$ cat src/rtl/jsilicon_pkg.sv
// Shared definitions for the parametrised calculator core: opcodes,
// controller state encoding and UART 8N1 frame constants.
package jsilicon_pkg;

    localparam logic [2:0] OP_ADD = 3'd0;
    localparam logic [2:0] OP_SUB = 3'd1;
    localparam logic [2:0] OP_MUL = 3'd2;
    localparam logic [2:0] OP_AND = 3'd3;
    localparam logic [2:0] OP_OR  = 3'd4;
    localparam logic [2:0] OP_XOR = 3'd5;
    localparam logic [2:0] OP_SHL = 3'd6;
    localparam logic [2:0] OP_DIV = 3'd7;

    typedef enum logic [1:0] {
        ST_IDLE = 2'd0,
        ST_EXEC = 2'd1,
        ST_SEND = 2'd2
    } state_t;

    localparam logic UART_START = 1'b0;
    localparam logic UART_STOP  = 1'b1;
    localparam int   FRAME_BITS = 10;

    // Number of bytes needed to carry a 2*width-bit result.
    function automatic int result_bytes(input int width);
        return (2 * width) / 8;
    endfunction

endpackage

$ cat src/rtl/jsilicon_uart_tx.sv
// 8N1 UART transmitter. A new frame is loaded when idle, or directly on
// the last cycle of a stop bit so consecutive frames run without a gap.
module jsilicon_uart_tx
    import jsilicon_pkg::*;
#(
    parameter int CLKS_PER_BIT = 434
) (
    input  logic       clock,
    input  logic       reset,
    input  logic       tx_start,
    input  logic [7:0] tx_data,
    output logic       tx,
    output logic       tx_done
);

    localparam int CNT_W = $clog2(CLKS_PER_BIT);
    localparam int BIT_W = $clog2(FRAME_BITS);

    logic                  active_reg;
    logic [CNT_W-1:0]      cnt_reg;
    logic [BIT_W-1:0]      bit_reg;
    logic [FRAME_BITS-1:0] shift_reg;
    logic                  tx_reg;

    logic bit_end;
    logic frame_end;
    logic load;

    assign bit_end   = active_reg && (cnt_reg == CNT_W'(CLKS_PER_BIT - 1));
    assign frame_end = bit_end && (bit_reg == BIT_W'(FRAME_BITS - 1));
    assign load      = tx_start && (!active_reg || frame_end);

    // Bit timer, bit counter and frame shifter; tx is driven straight from a flop.
    always_ff @(posedge clock) begin
        if (reset) begin
            active_reg <= 1'b0;
            cnt_reg    <= '0;
            bit_reg    <= '0;
            shift_reg  <= '1;
            tx_reg     <= UART_STOP;
        end else if (load) begin
            active_reg <= 1'b1;
            cnt_reg    <= '0;
            bit_reg    <= '0;
            shift_reg  <= {UART_STOP, tx_data, UART_START};
            tx_reg     <= UART_START;
        end else if (frame_end) begin
            active_reg <= 1'b0;
            cnt_reg    <= '0;
            bit_reg    <= '0;
            tx_reg     <= UART_STOP;
        end else if (bit_end) begin
            cnt_reg    <= '0;
            bit_reg    <= bit_reg + 1'b1;
            shift_reg  <= {UART_STOP, shift_reg[FRAME_BITS-1:1]};
            tx_reg     <= shift_reg[1];
        end else if (active_reg) begin
            cnt_reg    <= cnt_reg + 1'b1;
        end
    end

    assign tx      = tx_reg;
    assign tx_done = frame_end;

endmodule

$ cat src/rtl/jsilicon_calc_core.sv
// Parametrised calculator core: one command per handshake, registered
// 2*WIDTH-bit result, divide-by-zero flag, result streamed LSB byte first
// over 8N1 UART.
module jsilicon_calc_core
    import jsilicon_pkg::*;
#(
    parameter int WIDTH        = 8,
    parameter int CLKS_PER_BIT = 434
) (
    input  logic               clock,
    input  logic               reset,
    input  logic               ena,
    input  logic               cmd_valid,
    output logic               cmd_ready,
    input  logic [WIDTH-1:0]   a,
    input  logic [WIDTH-1:0]   b,
    input  logic [2:0]         opcode,
    output logic [2*WIDTH-1:0] result,
    output logic               result_valid,
    output logic               err,
    output logic               busy,
    output logic               tx
);

    localparam int RES_W  = 2 * WIDTH;
    localparam int NBYTES = result_bytes(WIDTH);
    localparam int IDX_W  = (NBYTES > 1) ? $clog2(NBYTES) : 1;
    localparam int SH_W   = $clog2(RES_W);

    state_t state_reg;
    state_t state_next;

    logic [WIDTH-1:0] a_reg;
    logic [WIDTH-1:0] b_reg;
    logic [2:0]       op_reg;

    logic [RES_W-1:0] result_reg;
    logic             result_valid_reg;
    logic             err_reg;
    logic [RES_W-1:0] alu_result;
    logic             alu_err;

    logic [IDX_W-1:0] byte_idx_reg;
    logic [IDX_W-1:0] idx_sel;
    logic [7:0]       res_bytes [NBYTES];
    logic [7:0]       tx_data;

    logic accept;
    logic tx_start;
    logic tx_done;
    logic last_byte;

    // Ready is withheld during reset so the reset cycle never looks acceptable.
    assign cmd_ready = (state_reg == ST_IDLE) && ena && !reset;
    assign accept    = cmd_valid && cmd_ready;
    assign last_byte = (byte_idx_reg == IDX_W'(NBYTES - 1));

    // Controller state register.
    always_ff @(posedge clock) begin
        if (reset) begin
            state_reg <= ST_IDLE;
        end else begin
            state_reg <= state_next;
        end
    end

    // Next state and UART request; the request drops on the final frame's last cycle.
    always_comb begin
        state_next = state_reg;
        tx_start   = 1'b0;
        case (state_reg)
            ST_IDLE: begin
                if (accept) begin
                    state_next = ST_EXEC;
                end
            end
            ST_EXEC: begin
                state_next = ST_SEND;
            end
            ST_SEND: begin
                tx_start = !(tx_done && last_byte);
                if (tx_done && last_byte) begin
                    state_next = ST_IDLE;
                end
            end
            default: begin
                state_next = ST_IDLE;
            end
        endcase
    end

    // Operand capture on the accepting edge.
    always_ff @(posedge clock) begin
        if (reset) begin
            a_reg  <= '0;
            b_reg  <= '0;
            op_reg <= OP_ADD;
        end else if (accept) begin
            a_reg  <= a;
            b_reg  <= b;
            op_reg <= opcode;
        end
    end

    // Combinational ALU on zero-extended operands, all results mod 2^RES_W.
    always_comb begin
        logic [RES_W-1:0] a_ext;
        logic [RES_W-1:0] b_ext;
        a_ext      = {{WIDTH{1'b0}}, a_reg};
        b_ext      = {{WIDTH{1'b0}}, b_reg};
        alu_result = '0;
        alu_err    = 1'b0;
        case (op_reg)
            OP_ADD: alu_result = a_ext + b_ext;
            OP_SUB: alu_result = a_ext - b_ext;
            OP_MUL: alu_result = a_ext * b_ext;
            OP_AND: alu_result = a_ext & b_ext;
            OP_OR:  alu_result = a_ext | b_ext;
            OP_XOR: alu_result = a_ext ^ b_ext;
            OP_SHL: alu_result = a_ext << b_reg[SH_W-1:0];
            OP_DIV: begin
                if (b_reg == '0) begin
                    alu_result = '1;
                    alu_err    = 1'b1;
                end else begin
                    alu_result = a_ext / b_ext;
                end
            end
            default: alu_result = '0;
        endcase
    end

    // Result register stage: loaded once in EXEC, held until the next command.
    always_ff @(posedge clock) begin
        if (reset) begin
            result_reg       <= '0;
            result_valid_reg <= 1'b0;
            err_reg          <= 1'b0;
        end else begin
            result_valid_reg <= (state_reg == ST_EXEC);
            if (state_reg == ST_EXEC) begin
                result_reg <= alu_result;
                err_reg    <= alu_err;
            end else if (accept) begin
                err_reg    <= 1'b0;
            end
        end
    end

    // Byte index walks 0..NBYTES-1, advancing on each completed frame.
    always_ff @(posedge clock) begin
        if (reset) begin
            byte_idx_reg <= '0;
        end else if (state_reg != ST_SEND) begin
            byte_idx_reg <= '0;
        end else if (tx_done) begin
            byte_idx_reg <= last_byte ? '0 : byte_idx_reg + 1'b1;
        end
    end

    // On a frame boundary the transmitter reloads immediately, so present the next byte.
    assign idx_sel = (tx_done && !last_byte) ? byte_idx_reg + 1'b1 : byte_idx_reg;

    for (genvar gi = 0; gi < NBYTES; gi++) begin : g_bytes
        assign res_bytes[gi] = result_reg[gi*8 +: 8];
    end

    assign tx_data = res_bytes[idx_sel];

    jsilicon_uart_tx #(
        .CLKS_PER_BIT (CLKS_PER_BIT)
    ) u_uart_tx (
        .clock    (clock),
        .reset    (reset),
        .tx_start (tx_start),
        .tx_data  (tx_data),
        .tx       (tx),
        .tx_done  (tx_done)
    );

    assign result       = result_reg;
    assign result_valid = result_valid_reg;
    assign err          = err_reg;
    assign busy         = (state_reg != ST_IDLE);

endmodule
$ cat config.mk
export PLATFORM = ihp-sg13g2
export DESIGN_NAME = jsilicon_calc_core
export DESIGN_NICKNAME = d
export VERILOG_FILES = /design/src/rtl/jsilicon_pkg.sv /design/src/rtl/jsilicon_uart_tx.sv /design/src/rtl/jsilicon_calc_core.sv
export SDC_FILE = /design/constraint.sdc
export NUM_CORES = 1
export LEC_CHECK = 0
export ABC_CLOCK_PERIOD_IN_PS = 4740
export BUFFER_PORTS_ARGS = -buffer_cell sg13g2_buf_2
export CAP_MARGIN = 20
export CORE_ASPECT_RATIO = 1.25
export CORE_UTILIZATION = 45
export CTS_BUF_LIST = sg13g2_buf_4
export DETAILED_ROUTE_END_ITERATION = 8
export SYNTH_ARGS = -nofsm -noshare
export SYNTH_HDL_FRONTEND = slang
export SYNTH_SLANG_ARGS = --single-unit
$ cat constraint.sdc
create_clock -name clock -period 4.74 [get_ports clock]
set_clock_uncertainty 0.2 [all_clocks]
set_input_delay 0.237 -clock clock [delete_from_list [all_inputs] [get_ports clock]]
set_output_delay 0.237 -clock clock [all_outputs]
set_load 0.005 [all_outputs]
### Word-level counts from Yosys, hierarchy flattened

Index checks and enable logic that the tools add are counted.

| word-level totals | value |
|---|---|
| register bits after elaboration | 64 |
| logic and storage cells | 90 |

| operators by class | value |
|---|---|
| add/sub/neg operators | 5 |
| multiply operators | 1 |
| div/mod/pow operators | 1 |
| magnitude comparators | 1 |
| equality and inequality tests | 15 |
| shifts and indexed selects | 1 |
| mux-type cells | 23 |
| bitwise operators | 4 |
| reduce and logical (&&, ||, !) cells | 26 |

Operators by type and width:

| cell | count |
|---|---|
| 16-bit one-hot mux with 8 select lines | 1 |
| 9-bit two-way mux | 3 |
| 8-bit two-way mux | 3 |
| 8-bit by 8-bit divider with 16-bit output | 1 |
| 8-bit by 8-bit multiplier with 16-bit output | 1 |
| 16-bit two-way mux | 1 |
| 8-bit by 4-bit << shifter with 16-bit output | 1 |
| 3-bit == test (second input constant) | 4 |
| 1-bit two-way mux | 12 |
| 8-bit by 8-bit adder with 9-bit output | 1 |
| 9-bit by 1-bit adder with 9-bit output (second input constant) | 1 |
| 9-bit == test (second input constant) | 1 |
| 8-bit by 8-bit subtractor with 9-bit output | 1 |
| 8-bit AND | 1 |
| 1-bit logical AND | 8 |
| 8-bit zero test | 1 |
| 8-bit bitwise OR | 1 |
| 2-bit nonzero test | 4 |
| 8-bit XOR | 1 |
| 3-bit by 2-bit == test with 1-bit output (second input constant) | 2 |
| 2-bit inequality test (second input constant) | 3 |
| 2-bit one-hot mux with 3 select lines | 1 |
| 4-bit by 1-bit adder with 4-bit output (second input constant) | 1 |
| 4-bit == test (second input constant) | 1 |
| 17 further kinds | 22 |

### Depth between registers and ports, before layout

Gate-level depths: netlist (run 1).

| depth | value |
|---|---|
| depth after elaboration | 10 |
| depth in mapped cells | 39 |
| mapped depth without buffers | 28 |

### By module

Synthesis (run 1) repeated with hierarchy kept, for this count alone.

| second synthesis, totals | value |
|---|---|
| cell total of the unflattened synthesis | 1338 |
| area, all modules | 15560.7 um^2 |

By module, submodules not included:

| module | instances | cells an instance | area each (um^2) | sequential area each (um^2) |
|---|---|---|---|---|
| jsilicon_calc_core | 1 | 1204 | 13338.3 | 1959.6 |
| jsilicon_uart_tx | 1 | 134 | 2222.4 | 1126.7 |

### Worst setup path after synthesis (run 1)

No wires, ideal clock.

| path | value |
|---|---|
| path kind | reg-to-reg |
| start point | register b_reg[4] |
| end point | register result_reg[0], in the netlist result[0] |
| library setup time | 0.125 ns |
| arrival | 4.560 ns |
| path slack | -0.144 ns |
| stages on the path, launching flop included | 39 |
| buffers on the path | 10 |
| clock period less this slack | 4.884 ns |
| cells stage by stage | dfrbpq_1 > buf_8 > nor4_2 > and2_1 > buf_1 > mux2_1 > and4_1 > buf_1 > and3_2 > or4_1 > buf_4 > and3_2 > buf_8 > a21o_1 > buf_2 > and2_1 > a221oi_1 > buf_4 > [3 not listed] > a221oi_1 > buf_4 > a21o_2 > a21o_1 > buf_8 > buf_16 > nand3_1 > nand4_1 > and3_1 > nor4_2 > a21o_2 > nand4_1 > nand4_1 > xnor2_1 > a21o_1 > o21ai_1 > a221oi_1 > o21ai_1 |

| between the ends | value |
|---|---|
| longest elaborated chain between the ends | 3 |
| elaborated cells on any way between the ends | 4 |
| classes of those cells | 1 x div; 2 x mux; 1 x reduce/logical |

RTL lines:

| what | RTL line | source |
|---|---|---|
| start, declared | jsilicon_calc_core.sv:34 | `logic [WIDTH-1:0] b_reg;` |
| start signal, assigned | jsilicon_calc_core.sv:96 | `b_reg <= '0;` |
| start signal, assigned | jsilicon_calc_core.sv:100 | `b_reg <= b;` |
| 8-bit by 8-bit divider with 16-bit output or 8-bit zero test (tied branches) | jsilicon_calc_core.sv:126, jsilicon_calc_core.sv:122 |  |
| 16-bit two-way mux * | jsilicon_calc_core.sv:122 | `if (b_reg == '0) begin` |
| 16-bit one-hot mux with 8 select lines * | jsilicon_calc_core.sv:113 | `case (op_reg)` |
| end signal, assigned | jsilicon_calc_core.sv:142 | `result_reg <= alu_result;` |
| end, declared | jsilicon_calc_core.sv:37 | `logic [RES_W-1:0] result_reg;` |

Mark *: on every way between the ends. The rest lies on a longest branch, timed or not.
A chain may end at the register's enable or synchronous reset.

### Final worst setup path (run 1)

Ends and elaborated chain as after synthesis.

==> results of run 1 <==
==> worst reg2reg max path: cells and delay by family (launching register included) <==
family          cells  stage delay, ns
compound gates     14            1.86
xor+xnor            1            0.14
buf+inv             7            0.76
flops               1            0.20
mux                 1            0.16
simple gates       11            1.53
==> metal layers <==
layer	vias up	track usage
Metal5	-	0
Metal4	19	0.005562
Metal3	482	0.1571
Metal2	4944	0.2841
Metal1	5305	-
==> per-stage QoR <==
stage                     hold WS [ns]  instances
after floorplan                0.08844       1451
after global placement          0.1044       1543
after detailed placement        0.1062       1543
after CTS                     0.005278       1598
after global routing           0.01369       1669
final                          0.03400       1669
==> cell families (layout without fill, tap and decap cells) <==
group | after synthesis | count (layout)
other | 1 | 63
flip-flops | 63 | 63
buffers and inverters | 169 | 387
multiplexers | 35 | 35
AO/OA/AOI/OAI | 344 | 344
XOR/XNOR | 135 | 135
AND/OR/NAND/NOR | 642 | 642
==> worst paths after layout <==
kind | startpoint | end | slack [ns] | cells past startpoint
setup reg to reg | b_reg[4] | result[0] | -0.20 | 34
hold / removal | cmd_valid | state_reg[0] | 0.03 | 3
setup / recovery | b_reg[4] | result[0] | -0.20 | 34
hold reg to reg | err | err | 0.11 | 2
==> placed cells by master, fill, tap and decap left out, types with 9 or more instances in the layout <==
cell           instances
a21o_1                17
a21oi_1              107
a221oi_1              40
a22oi_1               34
and2_1                32
and3_1                13
buf_1                235
buf_2                 64
buf_4                 18
dfrbpq_1              60
dlygate4sd3_1         20
inv_1                 45
mux2_1                35
nand2_1              184
nand2b_1              31
nand3_1               44
nand4_1               17
nor2_1               162
nor2b_1               23
nor3_1                53
nor4_1                 9
o21ai_1              134
or2_1                 25
tiehi                 63
xnor2_1               94
xor2_1                41
==> power groups by stage <==
stage                     Sequential (W)  Clock [W]  Combinational [W]
after floorplan                 0.000757          0           0.000447
after global placement          0.000771          0           0.000569
after detailed placement        0.000772          0           0.000578
after CTS                       0.000763   0.000288           0.000612
after global routing            0.000765   0.000311           0.000727
final                           0.000764   0.000278           0.000670
==> final cells by class <==
cell class,instances,area [um^2],area share
clock inverter,1,5.443,0.0002955
sequential,63,3092,0.1678
inverter,46,254.0,0.01379
tie,63,457.2,0.02482
clock buffer,17,246.8,0.01340
timing repair buffer,323,2698,0.1465
multi-input combinational,1156,11670,0.6334
==> timing repair <==
| action | in CTS | in global routing |
|---|---|---|
| resized for setup | 12 | 31 |
| endpoints found under the hold margin | 19 | 4 |
| setup endpoints to repair | 1 | 4 |
| setup buffers | 18 | 71 |
| pin swaps | 19 | 57 |
| hold buffers | 19 | 1 |
==> results.toml, run 1 <==
[yosys]
synth_cells = 1389
synth_compound_area_frac = 0.2192
syn_area_mm2 = 0.01596
synthDistinctLibCells = 40
synth.most_common_cell = "nand2_1"
avgSynthCellArea_um2 = 11.49
synthFlopType = "dfrbpq_1"
yosys.area_share.simple = 0.3424
synth_mux_area_frac = 0.03980
synthXorXnorAreaFrac = 0.1228
ys_ff_latch = 63
ys_seq_area_frac = 0.1934
synthTopCellsByCount = "nand2_1 (190), nor2_1 (165), o21ai_1 (134)"
synth_top_cell_by_area = "dfrbpq_1"
synth_area_leaders = "dfrbpq_1 (19%), nand2_1 (8.6%), xnor2_1 (8.6%), o21ai_1 (7.6%), nor2_1 (7.5%)"
synth_top_area_frac = 0.1934
synth_warnings = 1
synth_comb_area_leader = "simple AND/OR/NAND/NOR gates"

[timing]
hold_viol = 0
rsz0062_at_grt = "yes"
drv_slew = 0
finalCritPeriodShare = 1.042
setup_viol = 1
setup_tns_ns = -0.2004
max_slew_margin = 0.7366
max_slew.worst_pin.slew_ns = 0.6604
fin_ws_ns = -0.2004
period_minus_slack_ns = 4.940
fmax_ghz = 0.2024
drv_fanout = 1

[critical_path]
cp.required_ns = 4.72
critPathCaptureType = "register"
startpoint_type = "register"
crit_buf_inv = 7
crit_path_frequent_cell = "o21ai_1"
worstPathArrival_ns = 4.93
critPathMaxFanout = 8
critPathSlowestCell = "or4_1"
crit_family = "compound AO/OA/AOI/OAI gates"
slowest_delay_ns = 0.24
crit_type = "register to register"

[detailed_routing]
dr_wl_metal4_um = 3480
drt-metal2-wl_um = 21230
finalWirelength_um = 42030
vias_per_cell = 6.441
highest_layer = "Metal5"
ant_nets = 0
firstDrtPassIters = 5
drc = 0
vias = 10750
avgRoutedWirePerCell_um = 25.18
metal3_wirelength_um = 17240
drtIter0Drc = 994

[placement]
io_buffers = 43
dp_hpwl_um = 33150
gp_congestion = 0.5224
place_area_mm2 = 0.01703
pre_cts_ws_ns = -0.1900

[finish]
fin_area_mm2 = 0.01842
drive_above_1_share = 0.07729
fin_nets = 1693
synthToLayoutAreaGrowth_pct = 15.44
nFillCells = 2199
final_core_util = 0.5274
antenna_cells = 0
largest_reg_flops = 16

[power_and_ir_drop]
p_per_area_mw_per_mm2 = 92.89
clkPwrFrac = 0.162
leakagePower_nw = 1085
p_seq_frac = 0.446
total_power_w = 0.001711
combPwrFrac = 0.391
switching_power_w = 0.0005594
vdd_ir_drop_max_mv = 1.802
p_int_w = 0.001150
netSwitchingFraction = 0.3270

[die]
rows = 55
taps = 0
die_h_um = 245.5
ios = 44
start_util = 0.4568
dieArea_mm2 = 0.04994
die_w_um = 203.4
core-area_mm2 = 0.03493

[clock_network]
clk_latency_ns = 0.30
h-tree-depth = 4
cts.sinks = 63
cts_max_path_buffers = 2
cts_tree = "built"
clk_pin_slew_ns = 0.05
cts_buffers = 17
cts-root-buf = "buf_4"

[global_route]
gr-total-overflow = 0
grt_pass1_wl_um = 63630
grt_use_total = 0.1081
antenna_found_initial = 0
grt_max_degree = 17
grt_pass1_vias = 9769

[status]
status = "finished, violations left"
violations = "fanout limit, setup timing"

[min_path]
hold_class = "primary input to register"

[run]
maxCapViolCount = 0
Power figures use the tool's default switching activity.
==> run 2: changes to the inputs <==
Settings changed: CORE_UTILIZATION 45 to 59, PLACE_DENSITY from default to 0.8.
==> results.toml, run 2 (synthesis results as in run 1) <==
[detailed_routing]
firstDrtPassIters = 5
avgRoutedWirePerCell_um = 23.94
ant_nets = 0
vias = 10860
drc = 0
drtIter0Drc = 924
finalWirelength_um = 39450
vias_per_cell = 6.590

[clock_network]
cts-root-buf = "buf_4"
cts.sinks = 63
h-tree-depth = 4
cts_tree = "built"
cts_max_path_buffers = 2
cts_buffers = 17
clk_pin_slew_ns = 0.05
clk_latency_ns = 0.29

[finish]
antenna_cells = 0
fin_nets = 1672
drive_above_1_share = 0.07706
largest_reg_flops = 16
regArea_mm2 = 0.003092
nFillCells = 1404
final_common_cell = "buf_1"
final_cell_mix = "buf_1 (213), nand2_1 (189), nor2_1 (164), o21ai_1 (134), a21oi_1 (106)"
multi_input_area_mm2 = 0.01166
synthToLayoutAreaGrowth_pct = 14.59

[run]
maxCapViolCount = 0

[die]
ios = 44
rows = 48
start_util = 0.6007
taps = 0
core-area_mm2 = 0.02656
die_h_um = 218.9
dieArea_mm2 = 0.03985
die_w_um = 182.1

[critical_path]
startpoint_type = "register"
crit_buf_inv = 4
crit_type = "register to register"
critPathCaptureType = "register"
slowest_delay_ns = 0.25
worstPathArrival_ns = 4.94
crit_family = "simple AND/OR/NAND/NOR gates"
cp.required_ns = 4.70
critPathSlowestCell = "or4_1"
crit_path_frequent_cell = "a221oi_1"
critPathMaxFanout = 6

[placement]
io_buffers = 43
dp_hpwl_um = 30820
gp_congestion = 0.5425

[global_route]
antenna_found_initial = 0
grt_pass1_vias = 9794
grt_pass1_wl_um = 61590
gr-total-overflow = 0
grt_use_total = 0.1301
grt_max_degree = 17

[status]
status = "finished, violations left"
violations = "fanout limit, setup timing"

[timing]
max_slew_margin = 0.7969
setup_viol = 1
rsz0062_at_grt = "yes"
period_minus_slack_ns = 4.974
drv_slew = 0
fin_ws_ns = -0.2344
drv_fanout = 1
max_slew.worst_pin.slew_ns = 0.5093
setup_tns_ns = -0.2344
fmax_ghz = 0.2010
hold_viol = 0
finalCritPeriodShare = 1.049

[power_and_ir_drop]
p_per_area_mw_per_mm2 = 94.65
leakagePower_nw = 599.0
total_power_w = 0.001731
vdd_ir_drop_max_mv = 2.432

[min_path]
hold_class = "register to register"
run 2: through the flow:
| step | hold WS, ns | area (um^2) | setup WS, ns | utilization | cells |
|---|---|---|---|---|---|
| final | 0.1126 | 18280 | -0.2344 | 0.6883 | 1648 |
| after global routing | 0.1043 | 18280 | -0.4436 | 0.6883 | 1648 |
| after CTS | 0.1075 | 18050 | 0.0007314 | 0.6794 | 1627 |
| after detailed placement | 0.1057 | 17090 | -0.2086 | 0.6435 | 1552 |
| after global placement | 0.1048 | 17090 | 0.01187 | 0.6435 | 1552 |
| after floorplan | 0.08844 | 16430 | -0.07258 | - | 1451 |
run 2: power by group:
part | switching [W] | internal [W] | total, W
Sequential | 0.0000192 | 0.000742 | 0.000761
Clock | 0.000146 | 0.000131 | 0.000277
Combinational | 0.000398 | 0.000295 | 0.000692
Total | 0.000562 | 0.00117 | 0.00173
run 2: per-layer routing:
metal / vias to the layer above / part of all wire / GRT usage / wire length [um]
Metal2: 4810 / 0.48 / 0.3433 / 18770
Metal3: 772 / 0.39 / 0.1808 / 15290
Metal1: 5257 / - / - / -
Metal4: 22 / 0.13 / 0.01703 / 5220
Metal5: - / 0.0044 / 0 / 173
run 2: path summary, 6_finish.rpt:
path,from,endpoint,slack [ns],cells past startpoint
setup reg to reg,b_reg[7],result[0],-0.23,32
setup / recovery,b_reg[7],result[0],-0.23,32
hold / removal,err,err,0.11,2
hold reg to reg,err,err,0.11,2
run 2: cell type report:
cell class,count,share of cell area
multi-input cells,1156,0.6379
flip-flops and latches,63,0.1691
repair buffers,302,0.1404
tie cells,63,0.02501
inverters,46,0.01379
clock buffers,17,0.01350
clock inverters,1,0.0002977
run 2: what timing repair did:
action	CTS	global route
pin swaps	42	42
hold buffers	20	0
gates cloned	0	0
hold endpoints to repair	20	0
endpoints found under the setup margin	1	4
setup buffers	37	22
gates resized for setup	25	19
run 2: worst reg2reg max path: cells and delay by family (launching register included):
family / cells / stage delay (ns)
simple gates: 13 / 1.87
compound gates: 13 / 1.81
buf+inv: 4 / 0.49
xor+xnor: 2 / 0.28
flops: 1 / 0.20
==> run 3: changes to the inputs <==
Settings changed: SYNTH_HIERARCHICAL from default to 1.
==> results.toml, run 3 <==
[power_and_ir_drop]
leakagePower_nw = 584.1
clkPwrFrac = 0.166
p_seq_frac = 0.461
vdd_ir_drop_max_mv = 1.334
netSwitchingFraction = 0.3114
p_per_area_mw_per_mm2 = 93.13
p_int_w = 0.001122
switching_power_w = 0.0005078
combPwrFrac = 0.372

[timing]
finalCritPeriodShare = 1.001
max_slew_margin = 0.8373
fmax_ghz = 0.2108
drv_fanout = 1
fin_ws_ns = -0.003891
hold_viol = 0
setup_viol = 1
rsz0062_at_grt = "yes"
setup_tns_ns = -0.003891
period_minus_slack_ns = 4.744
drv_slew = 0
max_slew.worst_pin.slew_ns = 0.4080

[yosys]
synth_top_cell_by_area = "dfrbpq_1"
synth_top_area_frac = 0.1983
ys_ff_latch = 63
avgSynthCellArea_um2 = 11.63
synth_cells = 1338
syn_area_mm2 = 0.01556
synth_area_leaders = "dfrbpq_1 (20%), xnor2_1 (9.0%), nand2_1 (8.7%), nor2_1 (6.9%), o21ai_1 (6.5%)"
synthFlopType = "dfrbpq_1"
synth_warnings = 4
synthTopCellsByCount = "nand2_1 (187), nor2_1 (147), o21ai_1 (111)"
synth.most_common_cell = "nand2_1"
ys_seq_area_frac = 0.1983
synthDistinctLibCells = 36

[detailed_routing]
drt-metal2-wl_um = 18760
drtIter0Drc = 857
firstDrtPassIters = 5
vias_per_cell = 6.462
ant_nets = 0
vias = 10020
metal3_wirelength_um = 15140
drc = 0
avgRoutedWirePerCell_um = 24.30
dr_wl_metal4_um = 3743
finalWirelength_um = 37690

[status]
violations = "fanout limit, setup timing"
status = "finished, violations left"

[finish]
synthToLayoutAreaGrowth_pct = 12.53
largest_reg_flops = 16
final_cell_mix = "nand2_1 (185), buf_1 (167), nor2_1 (145), o21ai_1 (111), xnor2_1 (97)"
final_common_cell = "nand2_1"
fin_nets = 1575
fin_area_mm2 = 0.01751
antenna_cells = 0
nFillCells = 1406
final_cells = 1551
final_core_util = 0.6800
drive_above_1_share = 0.06705

[global_route]
grt_max_degree = 17
gr-total-overflow = 0
grt_pass1_wl_um = 58180
grt_pass1_vias = 9118
antenna_found_initial = 0
grt_use_total = 0.1250

[min_path]
hold_class = "register to register"

[clock_network]
cts-root-buf = "buf_4"
cts_buffers = 17
clk_pin_slew_ns = 0.06
cts.sinks = 63
h-tree-depth = 4
clk_latency_ns = 0.30
cts_max_path_buffers = 2
cts_tree = "built"

[die]
taps = 0
die_w_um = 180.3
dieArea_mm2 = 0.03904
rows = 47
ios = 44
core-area_mm2 = 0.02575
start_util = 0.6043
die_h_um = 216.6

[critical_path]
cp.required_ns = 4.72
critPathCaptureType = "register"
slowest_delay_ns = 0.22
crit_path_frequent_cell = "nor4_2"
critPathMaxFanout = 8
startpoint_type = "register"
crit_type = "register to register"
worstPathArrival_ns = 4.72
critPathSlowestCell = "nor4_2"

[placement]
dp_hpwl_um = 29970
pre_cts_ws_ns = -0.1745
place_area_mm2 = 0.01660
io_buffers = 43
gp_congestion = 0.5456
dp.cells = 1479

[run]
maxCapViolCount = 0
[run 3: cell count changes after synthesis, sizes merged, moves of 14 or more]
cell / previous run / this run
nor3: 57 / 43
mux2: 35 / 51
buf: 123 / 108
nor2: 166 / 147
a21oi: 115 / 93
o21ai: 134 / 111
and2: 33 / 53
[run 3: critical path: cells and delay by family, from the launching register on]
family	cells	cell delay [ns]
mux	1	0.14
flops	1	0.20
buf+inv	5	0.65
xor+xnor	1	0.10
compound gates	8	1.07
simple gates	16	2.26
[run 3: path summary, 6_finish.rpt]
check	startpoint	end	slack [ns]	cells after the start
worst max-delay path	b_reg[3]	result[0]	-0.004	31
worst max register to register	b_reg[3]	result[0]	-0.004	31
worst min-delay path	u_uart_tx/shift_reg[7]	u_uart_tx/shift_reg[7]	0.11	2
worst min register to register	u_uart_tx/shift_reg[7]	u_uart_tx/shift_reg[7]	0.11	2
[run 3: routing by layer]
| layer | vias up | part of all wire | GRT usage |
|---|---|---|---|
| Metal3 | 560 | 0.40 | 0.1768 |
| Metal2 | 4492 | 0.50 | 0.3356 |
| Metal4 | 8 | 0.099 | 0.007060 |
| Metal5 | - | 0.0014 | 0 |
| Metal1 | 4962 | - | - |
[run 3: kinds of logic (layout without fill, tap and decap cells)]
kind of cell              after synthesis  in the layout  share of synthesized area
other                                   2             63                  0.0009328
DFF                                    63             63                     0.1983
and+or+nand+nor                       627            627                     0.3464
xor gates and xnor gates              134            134                     0.1250
muxes                                  51             51                    0.05947
buffers and inverters                 165            317                    0.07544
AOI/OAI and AO/OA                     296            296                     0.1944
[run 3: power groups by stage]
stage          Clock, W  Sequential, W  Combinational, W
2_1_floorplan         0       0.000753          0.000413
3_3_place_gp          0       0.000760          0.000530
3_5_place_dp          0       0.000760          0.000539
4_1_cts        0.000279       0.000752          0.000558
5_1_grt        0.000302       0.000754          0.000660
6_report       0.000271       0.000753          0.000607
[run 3: repair_timing]
item	4_1_cts	5_1_grt
setup endpoints to repair	1	2
resized for setup	3	18
pin swaps	7	28
cloned	0	0
hold buffers	20	0
endpoints found under the hold margin	20	0
setup buffers	4	30
[run 3: area by class of cell]
class	instances	area (um^2)	area share
Clock inverter	1	5.443	0.0003108
Tie cell	63	457.2	0.02611
Multi-Input combinational cell	1108	11350	0.6481
Timing Repair Buffer	242	2052	0.1172
Clock buffer	17	246.8	0.01409
Inverter	57	310.3	0.01772
Sequential cell	63	3092	0.1765
[run 3: per-stage QoR]
stage	hold WS (ns)	total power, W
after floorplan	0.07473	0.001166
after global placement	0.09178	0.001290
after detailed placement	0.1033	0.001300
after CTS	0.1150	0.001589
after global routing	0.1364	0.001716
final	0.1103	0.001631
